===== src/rtl/pixel_frame_streamer.sv =====
// Raster-order frame reader: walks a synchronous-read image memory and emits
// a valid/ready pixel stream with coordinates and SOF/EOL/EOF markers through a 3-entry FIFO.
module pixel_frame_streamer #(
    parameter int unsigned WIDTH  = 8,
    parameter int unsigned HEIGHT = 4,
    parameter int unsigned BITW   = 8,
    parameter int unsigned ADDRW  = 5,
    parameter int unsigned XW     = 3,
    parameter int unsigned YW     = 2
) (
    input  logic             clk,
    input  logic             rst,
    input  logic             start,
    output logic             busy,
    output logic             done,
    output logic             mem_en,
    output logic [ADDRW-1:0] mem_addr,
    input  logic [BITW-1:0]  mem_rdata,
    output logic             out_valid,
    input  logic             out_ready,
    output logic [BITW-1:0]  out_pixel,
    output logic [XW-1:0]    out_x,
    output logic [YW-1:0]    out_y,
    output logic             out_sof,
    output logic             out_eol,
    output logic             out_eof
);

    localparam int unsigned DEPTH = 3;

    typedef enum logic [1:0] {IDLE, STREAM, DRAIN} state_t;

    typedef struct packed {
        logic [BITW-1:0] pixel;
        logic [XW-1:0]   x;
        logic [YW-1:0]   y;
        logic            sof;
        logic            eol;
        logic            eof;
    } entry_t;

    state_t         state_q;
    logic [XW-1:0]  rd_x_q;
    logic [YW-1:0]  rd_y_q;
    logic [XW-1:0]  cap_x_q;
    logic [YW-1:0]  cap_y_q;
    logic           inflight_q;
    logic           busy_q;
    logic           done_q;
    entry_t         fifo_q [DEPTH];
    entry_t         fifo_d [DEPTH];
    logic [1:0]     count_q;
    logic [1:0]     count_d;
    entry_t         push_entry;
    logic           pop;
    logic           last_rd;

    // Head of the FIFO drives the stream; entry 0 keeps its value once drained.
    assign out_valid = (count_q != 2'd0);
    assign out_pixel = fifo_q[0].pixel;
    assign out_x     = fifo_q[0].x;
    assign out_y     = fifo_q[0].y;
    assign out_sof   = fifo_q[0].sof;
    assign out_eol   = fifo_q[0].eol;
    assign out_eof   = fifo_q[0].eof;
    assign busy      = busy_q;
    assign done      = done_q;

    always_comb begin
        pop      = out_valid && out_ready;
        mem_en   = (state_q == STREAM) && ((3'(count_q) + 3'(inflight_q)) < 3'(DEPTH));
        mem_addr = ADDRW'(32'(rd_y_q) * WIDTH + 32'(rd_x_q));
        last_rd  = (rd_x_q == XW'(WIDTH - 1)) && (rd_y_q == YW'(HEIGHT - 1));

        push_entry.pixel = mem_rdata;
        push_entry.x     = cap_x_q;
        push_entry.y     = cap_y_q;
        push_entry.sof   = (cap_x_q == '0) && (cap_y_q == '0);
        push_entry.eol   = (cap_x_q == XW'(WIDTH - 1));
        push_entry.eof   = (cap_x_q == XW'(WIDTH - 1)) && (cap_y_q == YW'(HEIGHT - 1));

        fifo_d  = fifo_q;
        count_d = count_q;
        // Pop shifts valid entries toward the head, then the returning read lands at the tail.
        if (pop) begin
            for (int i = 0; i < DEPTH - 1; i++) begin
                if (2'(i + 1) < count_q) begin
                    fifo_d[i] = fifo_q[i + 1];
                end
            end
            count_d = count_q - 2'd1;
        end
        if (inflight_q) begin
            for (int i = 0; i < DEPTH; i++) begin
                if (2'(i) == count_d) begin
                    fifo_d[i] = push_entry;
                end
            end
            count_d = count_d + 2'd1;
        end
    end

    always_ff @(posedge clk or posedge rst) begin
        if (rst) begin
            state_q    <= IDLE;
            rd_x_q     <= '0;
            rd_y_q     <= '0;
            cap_x_q    <= '0;
            cap_y_q    <= '0;
            inflight_q <= 1'b0;
            busy_q     <= 1'b0;
            done_q     <= 1'b0;
            count_q    <= '0;
            for (int i = 0; i < DEPTH; i++) begin
                fifo_q[i] <= '0;
            end
        end else begin
            done_q     <= 1'b0;
            inflight_q <= mem_en;
            fifo_q     <= fifo_d;
            count_q    <= count_d;
            if (mem_en) begin
                cap_x_q <= rd_x_q;
                cap_y_q <= rd_y_q;
                if (rd_x_q == XW'(WIDTH - 1)) begin
                    rd_x_q <= '0;
                    rd_y_q <= (rd_y_q == YW'(HEIGHT - 1)) ? '0 : rd_y_q + YW'(1);
                end else begin
                    rd_x_q <= rd_x_q + XW'(1);
                end
            end
            case (state_q)
                IDLE: begin
                    if (start) begin
                        state_q <= STREAM;
                        busy_q  <= 1'b1;
                        rd_x_q  <= '0;
                        rd_y_q  <= '0;
                    end
                end
                STREAM: begin
                    if (mem_en && last_rd) begin
                        state_q <= DRAIN;
                    end
                end
                DRAIN: begin
                    if (pop && fifo_q[0].eof) begin
                        state_q <= IDLE;
                        busy_q  <= 1'b0;
                        done_q  <= 1'b1;
                    end
                end
                default: state_q <= IDLE;
            endcase
        end
    end

endmodule


===== config.mk =====
export PLATFORM = asap7
export DESIGN_NAME = pixel_frame_streamer
export DESIGN_NICKNAME = d
export VERILOG_FILES = /design/src/rtl/pixel_frame_streamer.sv
export SDC_FILE = /design/constraint.sdc
export NUM_CORES = 1
export LEC_CHECK = 0
export BUFFER_PORTS_ARGS = -buffer_cell BUFx2_ASAP7_75t_R
export CORE_MARGIN = 2
export CORE_UTILIZATION = 40
export CORNER = BC
export DETAILED_ROUTE_END_ITERATION = 16
export SYNTH_ARGS = -nofsm -noshare
export SYNTH_HDL_FRONTEND = slang
export SYNTH_SLANG_ARGS = --single-unit

===== constraint.sdc =====
# times in ps, capacitances in fF
create_clock -name clk -period 280 [get_ports clk]
set_input_delay 56 -clock clk [delete_from_list [all_inputs] [get_ports clk]]
set_output_delay 56 -clock clk [all_outputs]
set_load 2 [all_outputs]

# After elaboration in Yosys (flattened, before gate mapping)
# Index checks and enable logic that the tools add are counted.
# op_classes
n_div,0
n_eq_ne,11
n_lt_le_gt_ge,3
shifts,0
n_mux,27
reduce_logical,16
addsub,6
multipliers,0
bitwise_logic,0
# ops
cell,count
16-bit 2-to-1 mux,5
48-bit 2-to-1 mux,1
32-bit 2-to-1 mux,1
2-bit 2-to-1 mux,10
3-bit 2-to-1 mux,4
1-bit logical AND,7
2-bit == test (second input constant),3
3-bit == test (second input constant),2
2-bit zero test,3
2-bit case mux with 3 select lines,1
3-bit AND reduction,2
5-bit by 3-bit adder with 5-bit output,1
2-bit by 1-bit adder with 2-bit output (second input constant),2
1-bit 2-to-1 mux,4
2-bit != test (second input constant),2
2-bit nonzero test,2
2-bit by 1-bit adder with 3-bit output,1
3-bit by 1-bit adder with 3-bit output (second input constant),1
3-bit zero test,1
3-bit by 2-bit less-than comparator with 1-bit output (second input constant),1
1-bit by 2-bit == test with 1-bit output (first input constant),1
2-bit by 1-bit == test with 1-bit output (second input constant),1
2-bit == test (first input constant),1
1-bit by 2-bit less-than comparator with 1-bit output (first input constant),1
other kinds (5),5
# totals
latchBits,0
ram_bits,0
mem_count,0
romBits,0
input_bits,12
register_bits,65
output_inout_bits,25

# Longest topological paths before layout
# Gate-level depths: netlist of the first run.
# depth
depth_word,6
depth_mapped,7
mapped_depth_nobuf,4

# Worst setup path after synthesis of the first run
# OpenSTA, ideal clock, no wires.
# synth_path
path_type,input-to-reg
startpoint,input port out_ready
endpoint,register fifo_q[19] (netlist name)
arrival_time_ps,164.5
cell_stages,7
setup_time_ps,14.9
path_slack_ps,100.6
path_cell_list,BUFx6f -> INVx2 -> OR3x1 -> BUFx6f -> AND3x2 -> BUFx6f -> AO221x1
# synth_via
elab_chain_len,5
elab_cells_between_ends,6
classes_between,1 x eq/ne; 4 x mux; 1 x reduce/logical
# synth_rtl
element,line_no,source
start: declaration,20,"input logic out_ready,"
1-bit logical AND (*),70,pop = out_valid && out_ready;
2-bit 2-to-1 mux,85,if (pop) begin
1-bit by 2-bit == test with 1-bit output,95,if (2'(i) == count_d) begin
16-bit 2-to-1 mux,95,
48-bit 2-to-1 mux (*),93,if (inflight_q) begin
end signal: assignment,120,fifo_q <= fifo_d;
end: declaration,50,entry_t fifo_q [DEPTH];
# Mark *: on every way between the ends. The rest lies on a longest branch, timed or not.
# A chain may end at the register's enable or synchronous reset.

# Final worst setup path of the first run
# layout_path
startpoint,register count_q[1]
endpoint,output port mem_en
# layout_via
elab_chain_len,3
# layout_rtl
element,line_no,source
start: declaration,52,logic [1:0] count_q;
start signal: assignment,121,count_q <= count_d;
2-bit by 1-bit adder with 3-bit output,71,mem_en = (state_q == STREAM) && ((3'(count_q) + 3'(inflight_q)) < 3'(DEPTH));
3-bit by 2-bit less-than comparator with 1-bit output,71,
1-bit logical AND,71,
end: declaration,16,"output logic mem_en,"
# No other way between the ends.

==> run_results.csv, run 1 <==
group,metric,value,unit
run_status,status,"complete, no violations",
final_layout,nFillCells,601,
floorplan,rows,39,
timing,hold_violations,0,
clock_network,ctsRootBufferMaster,"BUFx4",
pwr,p_per_area,33500,nW/um2
detailed_routing,wl_m4,75,um
clock_network,hold_buffers,0,
clock_network,cts_tree,"built",
clock_network,numClockSinks,65,
detailed_routing,antenna_left,0,
logic_synthesis,ys_seq_area_frac,0.532,
clock_network,clk_pin_slew,16,ps
global_routing,grt_start_max_net_pins,33,
detailed_routing,top_layer_used,"M5",
detailed_routing,wire_per_inst,1.87,um
hold_path,hold_path_class,"in2reg",
logic_synthesis,ys_types,28,
place,dpl_cell_area,51.8,um2
detailed_routing,vias_per_cell,6.42,
final_layout,drive_gt1_frac,0.273,
pwr,power,1.80,mW
clock_network,clock_latency,46,ps
clock_network,clk_path_buf_depth,2,
detailed_routing,drtIter0Drc,98,
setup_path,cp.buffers_inverters,1,
clock_network,cts_inserted_buffers,9,
place,preCtsSetupSlack,55.8,ps
timing,tightest_slew,107,ps
logic_synthesis,avgSynthCellArea,0.153,um2
place,port_buffers,36,
detailed_routing,wl,884,um
timing,rsz0062_at_grt,"false",
pwr,vdd_drop_max,0.00933,V
final_layout,area_growth,15.8,%
setup_path,crit_start,"count_q[1]",
setup_path,worst_ep_arrival_time,180,ps
detailed_routing,dr.pass1.iters,4,
floorplan,dieArea,218,um2
place,place_hpwl,599,um
setup_path,reg2reg_from,"count_q[1]",
timing,slew_violations,0,
timing,setup_viol,0,
detailed_routing,num_vias,3039,
setup_path,crit_slowest_cell,"DFFASRHQNx1",
detailed_routing,wl_m3,432,um
logic_synthesis,yosysWarnings,1,
timing,finClkSkew,2.71,ps
floorplan,ioPinCount,37,
setup_path,path_cells,"AOI21x1, NOR3x1, BUFx2",
global_routing,grt_pass1_vias,2781,
global_routing,grtUsageTotal,0.0515,
job,cap_violations,0,
timing,fin_setup_tns,0,ps
clock_network,cts_setup_buffers,0,
global_routing,grt_pass1_wl,1410,um
setup_path,path_max_fanout,10,
final_layout,num_antenna_cells,0,
timing,relSlewSlack,0.665,
clock_network,ctsHtreeMaxLevel,3,
final_layout,finalInstanceArea,53.6,um2
detailed_routing,wl_m2,346,um
floorplan,core_area,113,um2
floorplan,die_w,14.8,um
logic_synthesis,ys_seq_elements,65,
logic_synthesis,syn-cell-area,46.3,um2
logic_synthesis,syn_inst,303,
floorplan,start_util,0.411,
timing,fmax,4.24,GHz
setup_path,setup.worst_path.class,"reg2out",
floorplan,die_height,14.8,um
hold_path,hp-start,"mem_rdata[4]",
setup_path,crit_path_start_kind,"register",
setup_path,required,224,ps
clock_network,cts-resized-gates,0,
setup_path,critPathCaptureType,"output pin",
timing,period_needed,236,ps
final_layout,final_nets,402,
detailed_routing,drc,0,
pwr,p_leak,22.5,nW
setup_path,cpPeakStageDelay,68,ps
place,gp_congestion,0.528,
setup_path,crit_family,"flip-flops",
timing,fin_ws,44.2,ps
global_routing,overflow,0,
timing,min_period_over_period,0.842,
## layout by cell type (no fill, tap or decap)
| master | netlist | routed |
|---|---|---|
| OR3x1 | 6 | 6 |
| XOR2x2 | 1 | 1 |
| INVx1 | 51 | 50 |
| OR4x1 | 1 | 1 |
| BUFx4 | 0 | 9 |
| INVx2 | 2 | 3 |
| OA21x2 | 23 | 23 |
| AND5x1 | 1 | 1 |
| BUFx12 | 0 | 1 |
| BUFx8 | 0 | 2 |
| INVx3 | 1 | 1 |
| INVx4 | 0 | 1 |
| NAND2x1 | 25 | 25 |
| AND3x1 | 23 | 23 |
| OR2x2 | 2 | 2 |
| DFFASRHQNx1 | 65 | 65 |
| OA211x2 | 1 | 1 |
| AOI21x1 | 2 | 2 |
| TIEHIx1 | 1 | 65 |
| OR5x1 | 2 | 2 |
| BUFx3 | 1 | 6 |
| AND3x2 | 1 | 1 |
| AO221x1 | 23 | 23 |
| AO221x2 | 10 | 10 |
| AO21x1 | 3 | 3 |
| BUFx2 | 22 | 39 |
| AND2x2 | 4 | 4 |
| NOR3x1 | 1 | 1 |
| OAI21x1 | 2 | 2 |
| NOR2x1 | 18 | 18 |
| XNOR2x2 | 3 | 3 |
| BUFx6f | 8 | 1 |
## final timing paths
| kind | slack, ps | endpoint | cells past startpoint |
|---|---|---|---|
| worst max register to register | 52 | out_x[0] | 3 |
| max in group asynchronous | 180 | fifo_q[23] | 3 |
| min in group asynchronous | 30 | fifo_q[5] | 2 |
| worst max-delay path | 44 | mem_en | 3 |
| worst min-delay path | 26 | fifo_q[12] | 2 |
| worst min register to register | 39 | busy | 1 |
## sequential cells by signal, summed over array words and instances (netlist names)
name,count
rd_x_q,3
out_eol,1
fifo_q,32
count_q,2
cap_y_q,2
out_pixel,8
inflight_q,1
out_eof,1
cap_x_q,3
out_sof,1
out_x,3
state_q,2
out_y,2
rd_y_q,2
done,1
busy,1
## synth_stat cells, drive strengths merged
cell	count	share of area
OR5	2	0.0050
OR4	1	0.0022
AND3	24	0.046
NOR2	18	0.034
BUF	31	0.062
AND2	4	0.0076
NOR3	1	0.0035
XOR2	1	0.0035
AO21	3	0.0057
NAND2	25	0.047
OA211	1	0.0025
DFFASRHQN	65	0.53
OR2	2	0.0038
AO221	33	0.11
XNOR2	3	0.010
OA21	23	0.051
INV	54	0.052
OR3	6	0.011
AND5	1	0.0025
OAI21	2	0.0050
AOI21	2	0.0050
TIEHI	1	0.00094
## metrics by stage
step                       util  hold WS (ps)  instances
final                     0.476          25.9        473
after floorplan               -          37.2        367
after global routing      0.476          22.6        473
after CTS                 0.476          24.3        473
after global placement    0.460          38.3        457
after detailed placement  0.460          38.5        457
## cell type report
| class | instances | area (um2) | area share |
|---|---|---|---|
| timing repair buffer | 43 | 3.30 | 0.0614 |
| clock buffer | 15 | 1.72 | 0.0321 |
| inverter | 54 | 2.43 | 0.0454 |
| sequential | 65 | 24.6 | 0.459 |
| tap | 78 | 2.27 | 0.0424 |
| tie | 65 | 2.84 | 0.0530 |
| multi-input combinational | 152 | 16.3 | 0.305 |
| clock inverter | 1 | 0.0875 | 0.00163 |
## layer usage
metal,GRT usage,vias to the layer above
M7,0,-
M6,0,0
M5,0.0190,0
M4,0.0196,33
M3,0.103,155
M2,0.110,1743
M1,-,1108
## power by group
| part | total [mW] | leakage, nW | internal, mW | switching (mW) |
|---|---|---|---|---|
| combinational | 0.813 | 13.5 | 0.406 | 0.407 |
| sequential | 0.711 | 7.60 | 0.593 | 0.118 |
| clock | 0.271 | 1.41 | 0.148 | 0.123 |
| total | 1.80 | 22.5 | 1.15 | 0.649 |
## cells by family after synthesis
logic type / synth area share
buffers and inverters: 0.114
and+or+nand+nor: 0.163
DFF: 0.532
AOI/OAI and AO/OA: 0.176
xor gates and xnor gates: 0.0139
other: 0.000945
(Power assumes the default switching activity.)
==> run 2: changes to the inputs <==
Clock period 280 ps to 230 ps, I/O delays scaled along.
==> run_results.csv, run 2 (synthesized netlist as in run 1, its figures left out) <==
group,metric,value,unit
run_status,status,"complete, no violations",
final_layout,layout_common_cells,"65 x DFFASRHQNx1, 65 x TIEHIx1, 50 x INVx1, 38 x BUFx2, 25 x NAND2x1",
timing,hold_violations,0,
detailed_routing,drtIter0Drc,95,
clock_network,hold_buffers,0,
floorplan,die_w,14.8,um
timing,relSlewSlack,0.746,
final_layout,final_util,0.482,
final_layout,finalInstanceArea,54.2,um2
clock_network,clk_path_buf_depth,2,
setup_path,path_max_fanout,9,
clock_network,cts_inserted_buffers,9,
detailed_routing,dr.pass1.iters,4,
timing,fin_setup_tns,0,ps
detailed_routing,wire_per_inst,1.88,um
timing,finClkSkew,2.74,ps
timing,tightest_slew,81.2,ps
setup_path,crit_path_start_kind,"register",
clock_network,clock_latency,46,ps
final_layout,final_nets,408,
setup_path,crit_slowest_cell,"DFFASRHQNx1",
pwr,p_leak,22.9,nW
detailed_routing,antenna_left,0,
setup_path,cpPeakStageDelay,66,ps
timing,fin_ws,8.02,ps
timing,period_needed,222,ps
place,dpl_cell_area,52.0,um2
pwr,vdd_drop_max,0.0128,V
global_routing,overflow,0,
global_routing,grt_pass1_vias,2788,
setup_path,reg2reg_from,"inflight_q",
pwr,power,2.23,mW
clock_network,ctsRootBufferMaster,"BUFx4",
place,placed_cells,459,
setup_path,critPathCaptureType,"output pin",
floorplan,rows,39,
timing,min_period_over_period,0.965,
setup_path,crit_family,"flip-flops",
final_layout,fin_cells,479,
detailed_routing,vias_per_cell,6.40,
final_layout,area_growth,17.2,%
setup_path,required,184,ps
clock_network,cts-resized-gates,0,
setup_path,r2r_cells,6,
final_layout,num_antenna_cells,0,
floorplan,start_util,0.411,
job,cap_violations,0,
timing,rsz0062_at_grt,"false",
timing,setup_viol,0,
setup_path,worst_ep_arrival_time,176,ps
floorplan,ioPinCount,37,
clock_network,cts_tree,"built",
final_layout,regMostFlops,"fifo_q",
final_layout,drive_gt1_frac,0.284,
place,place_hpwl,626,um
setup_path,worst-path-stages,3,
hold_path,hold_path_class,"in2async",
place,port_buffers,36,
pwr,p_per_area,41000,nW/um2
floorplan,dieArea,218,um2
setup_path,path_cells,"AOI21x1, NOR3x1, BUFx2",
clock_network,clk_pin_slew,15,ps
place,preCtsSetupSlack,29.4,ps
detailed_routing,drc,0,
timing,fmax,4.50,GHz
floorplan,core_area,113,um2
setup_path,setup.worst_path.class,"reg2out",
detailed_routing,wl,901,um
floorplan,die_height,14.8,um
detailed_routing,num_vias,3066,
place,gp_congestion,0.540,
global_routing,grt_start_max_net_pins,26,
clock_network,ctsHtreeMaxLevel,3,
clock_network,numClockSinks,65,
global_routing,grtUsageTotal,0.0520,
timing,hold-worst-slack,12.1,ps
timing,slew_violations,0,
global_routing,grt_pass1_wl,1430,um
setup_path,cp.buffers_inverters,1,
final_layout,largest_reg_flops,32,
setup_path,crit_start,"count_q[0]",
## run 2: cell count changes in the layout (fill, tap and decap cells not counted)
| cell | change |
|---|---|
| INVx4 | -1 |
| BUFx3 | +6 |
| BUFx2 | -1 |
| BUFx8 | +1 |
| INVx3 | +1 |
## run 2: worst register-to-register path: stages (launching register included)
cell and delay (ps):
DFFASRHQNx1 40, BUFx3 19, BUFx3 17, INVx3 4, OA211x2 28, AOI21x1 39, AO221x2 38
## run 2: report_power, final
part	leakage, nW	internal [mW]	switching, mW
Sequential	7.60	0.722	0.129
Clock	1.51	0.194	0.149
Combinational	13.8	0.514	0.519
Total	22.9	1.43	0.796
## run 2: layer usage
layer | track usage | wire length, um | vias up
M7 | 0 | 0 | -
M6 | 0 | 0 | 0
M5 | 0.0186 | 28 | 0
M4 | 0.0180 | 73 | 31
M3 | 0.102 | 447 | 158
M2 | 0.116 | 351 | 1757
M1 | - | - | 1120
## run 2: area by class of cell
cell class | instances | area (um2)
fillers | 608 | 58.3
flip-flops and latches | 65 | 24.6
multi-input cells | 152 | 16.3
repair buffers | 49 | 3.82
tie cells | 65 | 2.84
inverters | 54 | 2.43
well taps | 78 | 2.27
clock buffers | 15 | 1.82
clock inverters | 1 | 0.0729
## run 2: path summary, 6_finish.rpt
| kind | to | slack, ps |
|---|---|---|
| setup / recovery | mem_en | 8 |
| hold / removal | fifo_q[18] | 12 |
| setup reg to reg | out_y[0] | 31 |
| hold reg to reg | busy | 39 |
| max in group asynchronous | out_pixel[7] | 151 |
| min in group clk | fifo_q[13] | 16 |
## run 2: timing repair
action | in CTS | in global routing
pin swaps | 0 | 0
cloned | 0 | 0
endpoints found under the setup margin | 1 | 1
setup buffers | 1 | 3
==> run 3: changes to the inputs <==
Settings changed: GPL_TIMING_DRIVEN set to 0.
==> run_results.csv, run 3 (synthesized netlist as in run 1, its figures left out) <==
group,metric,value,unit
timing,rsz0062_at_grt,"false",
setup_path,r2r-end,"out_x[0]",
final_layout,area_growth,21.8,%
global_routing,grt_pass1_wl,1490,um
setup_path,setup.worst_path.class,"reg2out",
setup_path,reg2reg_from,"inflight_q",
setup_path,path_max_fanout,10,
clock_network,numClockSinks,65,
timing,setup_viol,0,
detailed_routing,num_vias,3142,
final_layout,num_antenna_cells,0,
global_routing,grt_pass1_vias,2913,
timing,fmax,4.57,GHz
global_routing,grt_start_max_net_pins,35,
setup_path,crit_path_start_kind,"register",
floorplan,ioPinCount,37,
setup_path,r2r_cells,7,
hold_path,hp-start,"mem_rdata[7]",
floorplan,dieArea,218,um2
place,place_hpwl,656,um
timing,period_needed,219,ps
detailed_routing,wl,930,um
clock_network,hold_buffers,0,
place,port_buffers,35,
final_layout,layout_common_cells,"65 x DFFASRHQNx1, 65 x TIEHIx1, 57 x BUFx2, 50 x INVx1, 25 x NAND2x1",
timing,slew_violations,0,
final_layout,regMostFlops,"fifo_q",
floorplan,core_area,113,um2
timing,finClkSkew,3.11,ps
final_layout,drive_gt1_frac,0.317,
setup_path,worst_ep_arrival_time,173,ps
job,cap_violations,0,
timing,tightest_slew,117,ps
timing,hold_violations,0,
clock_network,clock_latency,46,ps
pwr,p_per_area,41700,nW/um2
setup_path,critPathCaptureType,"output pin",
timing,hold-worst-slack,15.0,ps
clock_network,clk_path_buf_depth,2,
floorplan,die_height,14.8,um
final_layout,final_nets,428,
setup_path,rrSetupSlack,37,ps
timing,fin_setup_tns,0,ps
hold_path,worstHoldEndpoint,"fifo_q[15]",
detailed_routing,drtIter0Drc,110,
detailed_routing,dr.pass1.iters,4,
pwr,vdd_drop_max,0.0107,V
timing,min_period_over_period,0.952,
pwr,p_leak,24.8,nW
floorplan,start_util,0.411,
detailed_routing,antenna_left,0,
global_routing,overflow,0,
hold_path,hold_depth,2,
final_layout,largest_reg_flops,32,
clock_network,cts_inserted_buffers,9,
detailed_routing,vias_per_cell,6.31,
detailed_routing,drc,0,
hold_path,hold_path_class,"in2reg",
timing,relSlewSlack,0.636,
floorplan,rows,39,
clock_network,cts_tree,"built",
clock_network,clk_pin_slew,17,ps
detailed_routing,wire_per_inst,1.87,um
setup_path,required,184,ps
place,gp_congestion,0.532,
floorplan,die_w,14.8,um
global_routing,grtUsageTotal,0.0537,
final_layout,nFillCells,605,
clock_network,ctsHtreeMaxLevel,3,
clock_network,ctsRootBufferMaster,"BUFx4",
run_status,status,"complete, no violations",
## run 3: changes by cell type in the layout (fill, tap and decap cells not counted), sizes merged
cell / previous run / this run
BUF: 64 / 83
## run 3: metrics by stage
| stage | total power, mW | instance area [um2] | utilization | setup slack [ps] | cells |
|---|---|---|---|---|---|
| after global placement | 1.98 | 53.9 | 0.479 | 20.3 | 480 |
| after global routing | 2.44 | 56.4 | 0.501 | 3.23 | 498 |
| after detailed placement | 1.99 | 54.3 | 0.482 | 33.1 | 481 |
| after floorplan | 1.79 | 49.1 | - | 55.6 | 367 |
| final | 2.35 | 56.4 | 0.501 | 11.1 | 498 |
| after CTS | 2.36 | 56.3 | 0.500 | 0.453 | 497 |
## run 3: area by class of cell
cell class / count / area [um2] / area share
well taps: 78 / 2.27 / 0.0403
tie cells: 65 / 2.84 / 0.0504
plain buffers: 31 / 2.93 / 0.0520
inverters: 54 / 2.43 / 0.0432
multi-input cells: 152 / 16.3 / 0.290
clock inverters: 1 / 0.0729 / 0.00129
clock buffers: 14 / 1.81 / 0.0321
repair buffers: 38 / 3.05 / 0.0540
flip-flops and latches: 65 / 24.6 / 0.437
## run 3: critical path, cell delays in order (launching register included)
cell         delay (ps)
DFFASRHQNx1          44
BUFx6f               19
AOI21x1              16
NOR3x1               15
BUFx6f               17
BUFx2                15
## run 3: worst max path at each step
| stage | start | end | slack, ps |
|---|---|---|---|
| 4_1_cts | count_q[1] | mem_en | 0.5 |
| 3_3_place_gp | rst | out_pixel[7] | 20 |
| 5_1_grt | count_q[1] | mem_en | 3 |
| 6_report | count_q[1] | mem_en | 11 |
| 2_1_floorplan | inflight_q | out_y[0] | 56 |
| 3_5_place_dp | count_q[1] | mem_en | 33 |
## run 3: routing by layer
metal | wire length, um | share of wire | GRT usage
M7 | 0 | 0 | 0
M3 | 460 | 0.49 | 0.109
M5 | 32 | 0.034 | 0.0203
M4 | 80 | 0.086 | 0.0195
M6 | 0 | 0 | 0
M2 | 357 | 0.38 | 0.114
## run 3: timing repair
action	4_1_cts	5_1_grt
setup endpoints to repair	1	1
pin swaps	0	1
gates resized for setup	3	0
setup buffers	1	1
## run 3: power breakdown
part           switching (mW)  internal (mW)
Combinational           0.557          0.605
Sequential              0.117          0.722
Clock                   0.151          0.198
Total                   0.825           1.52
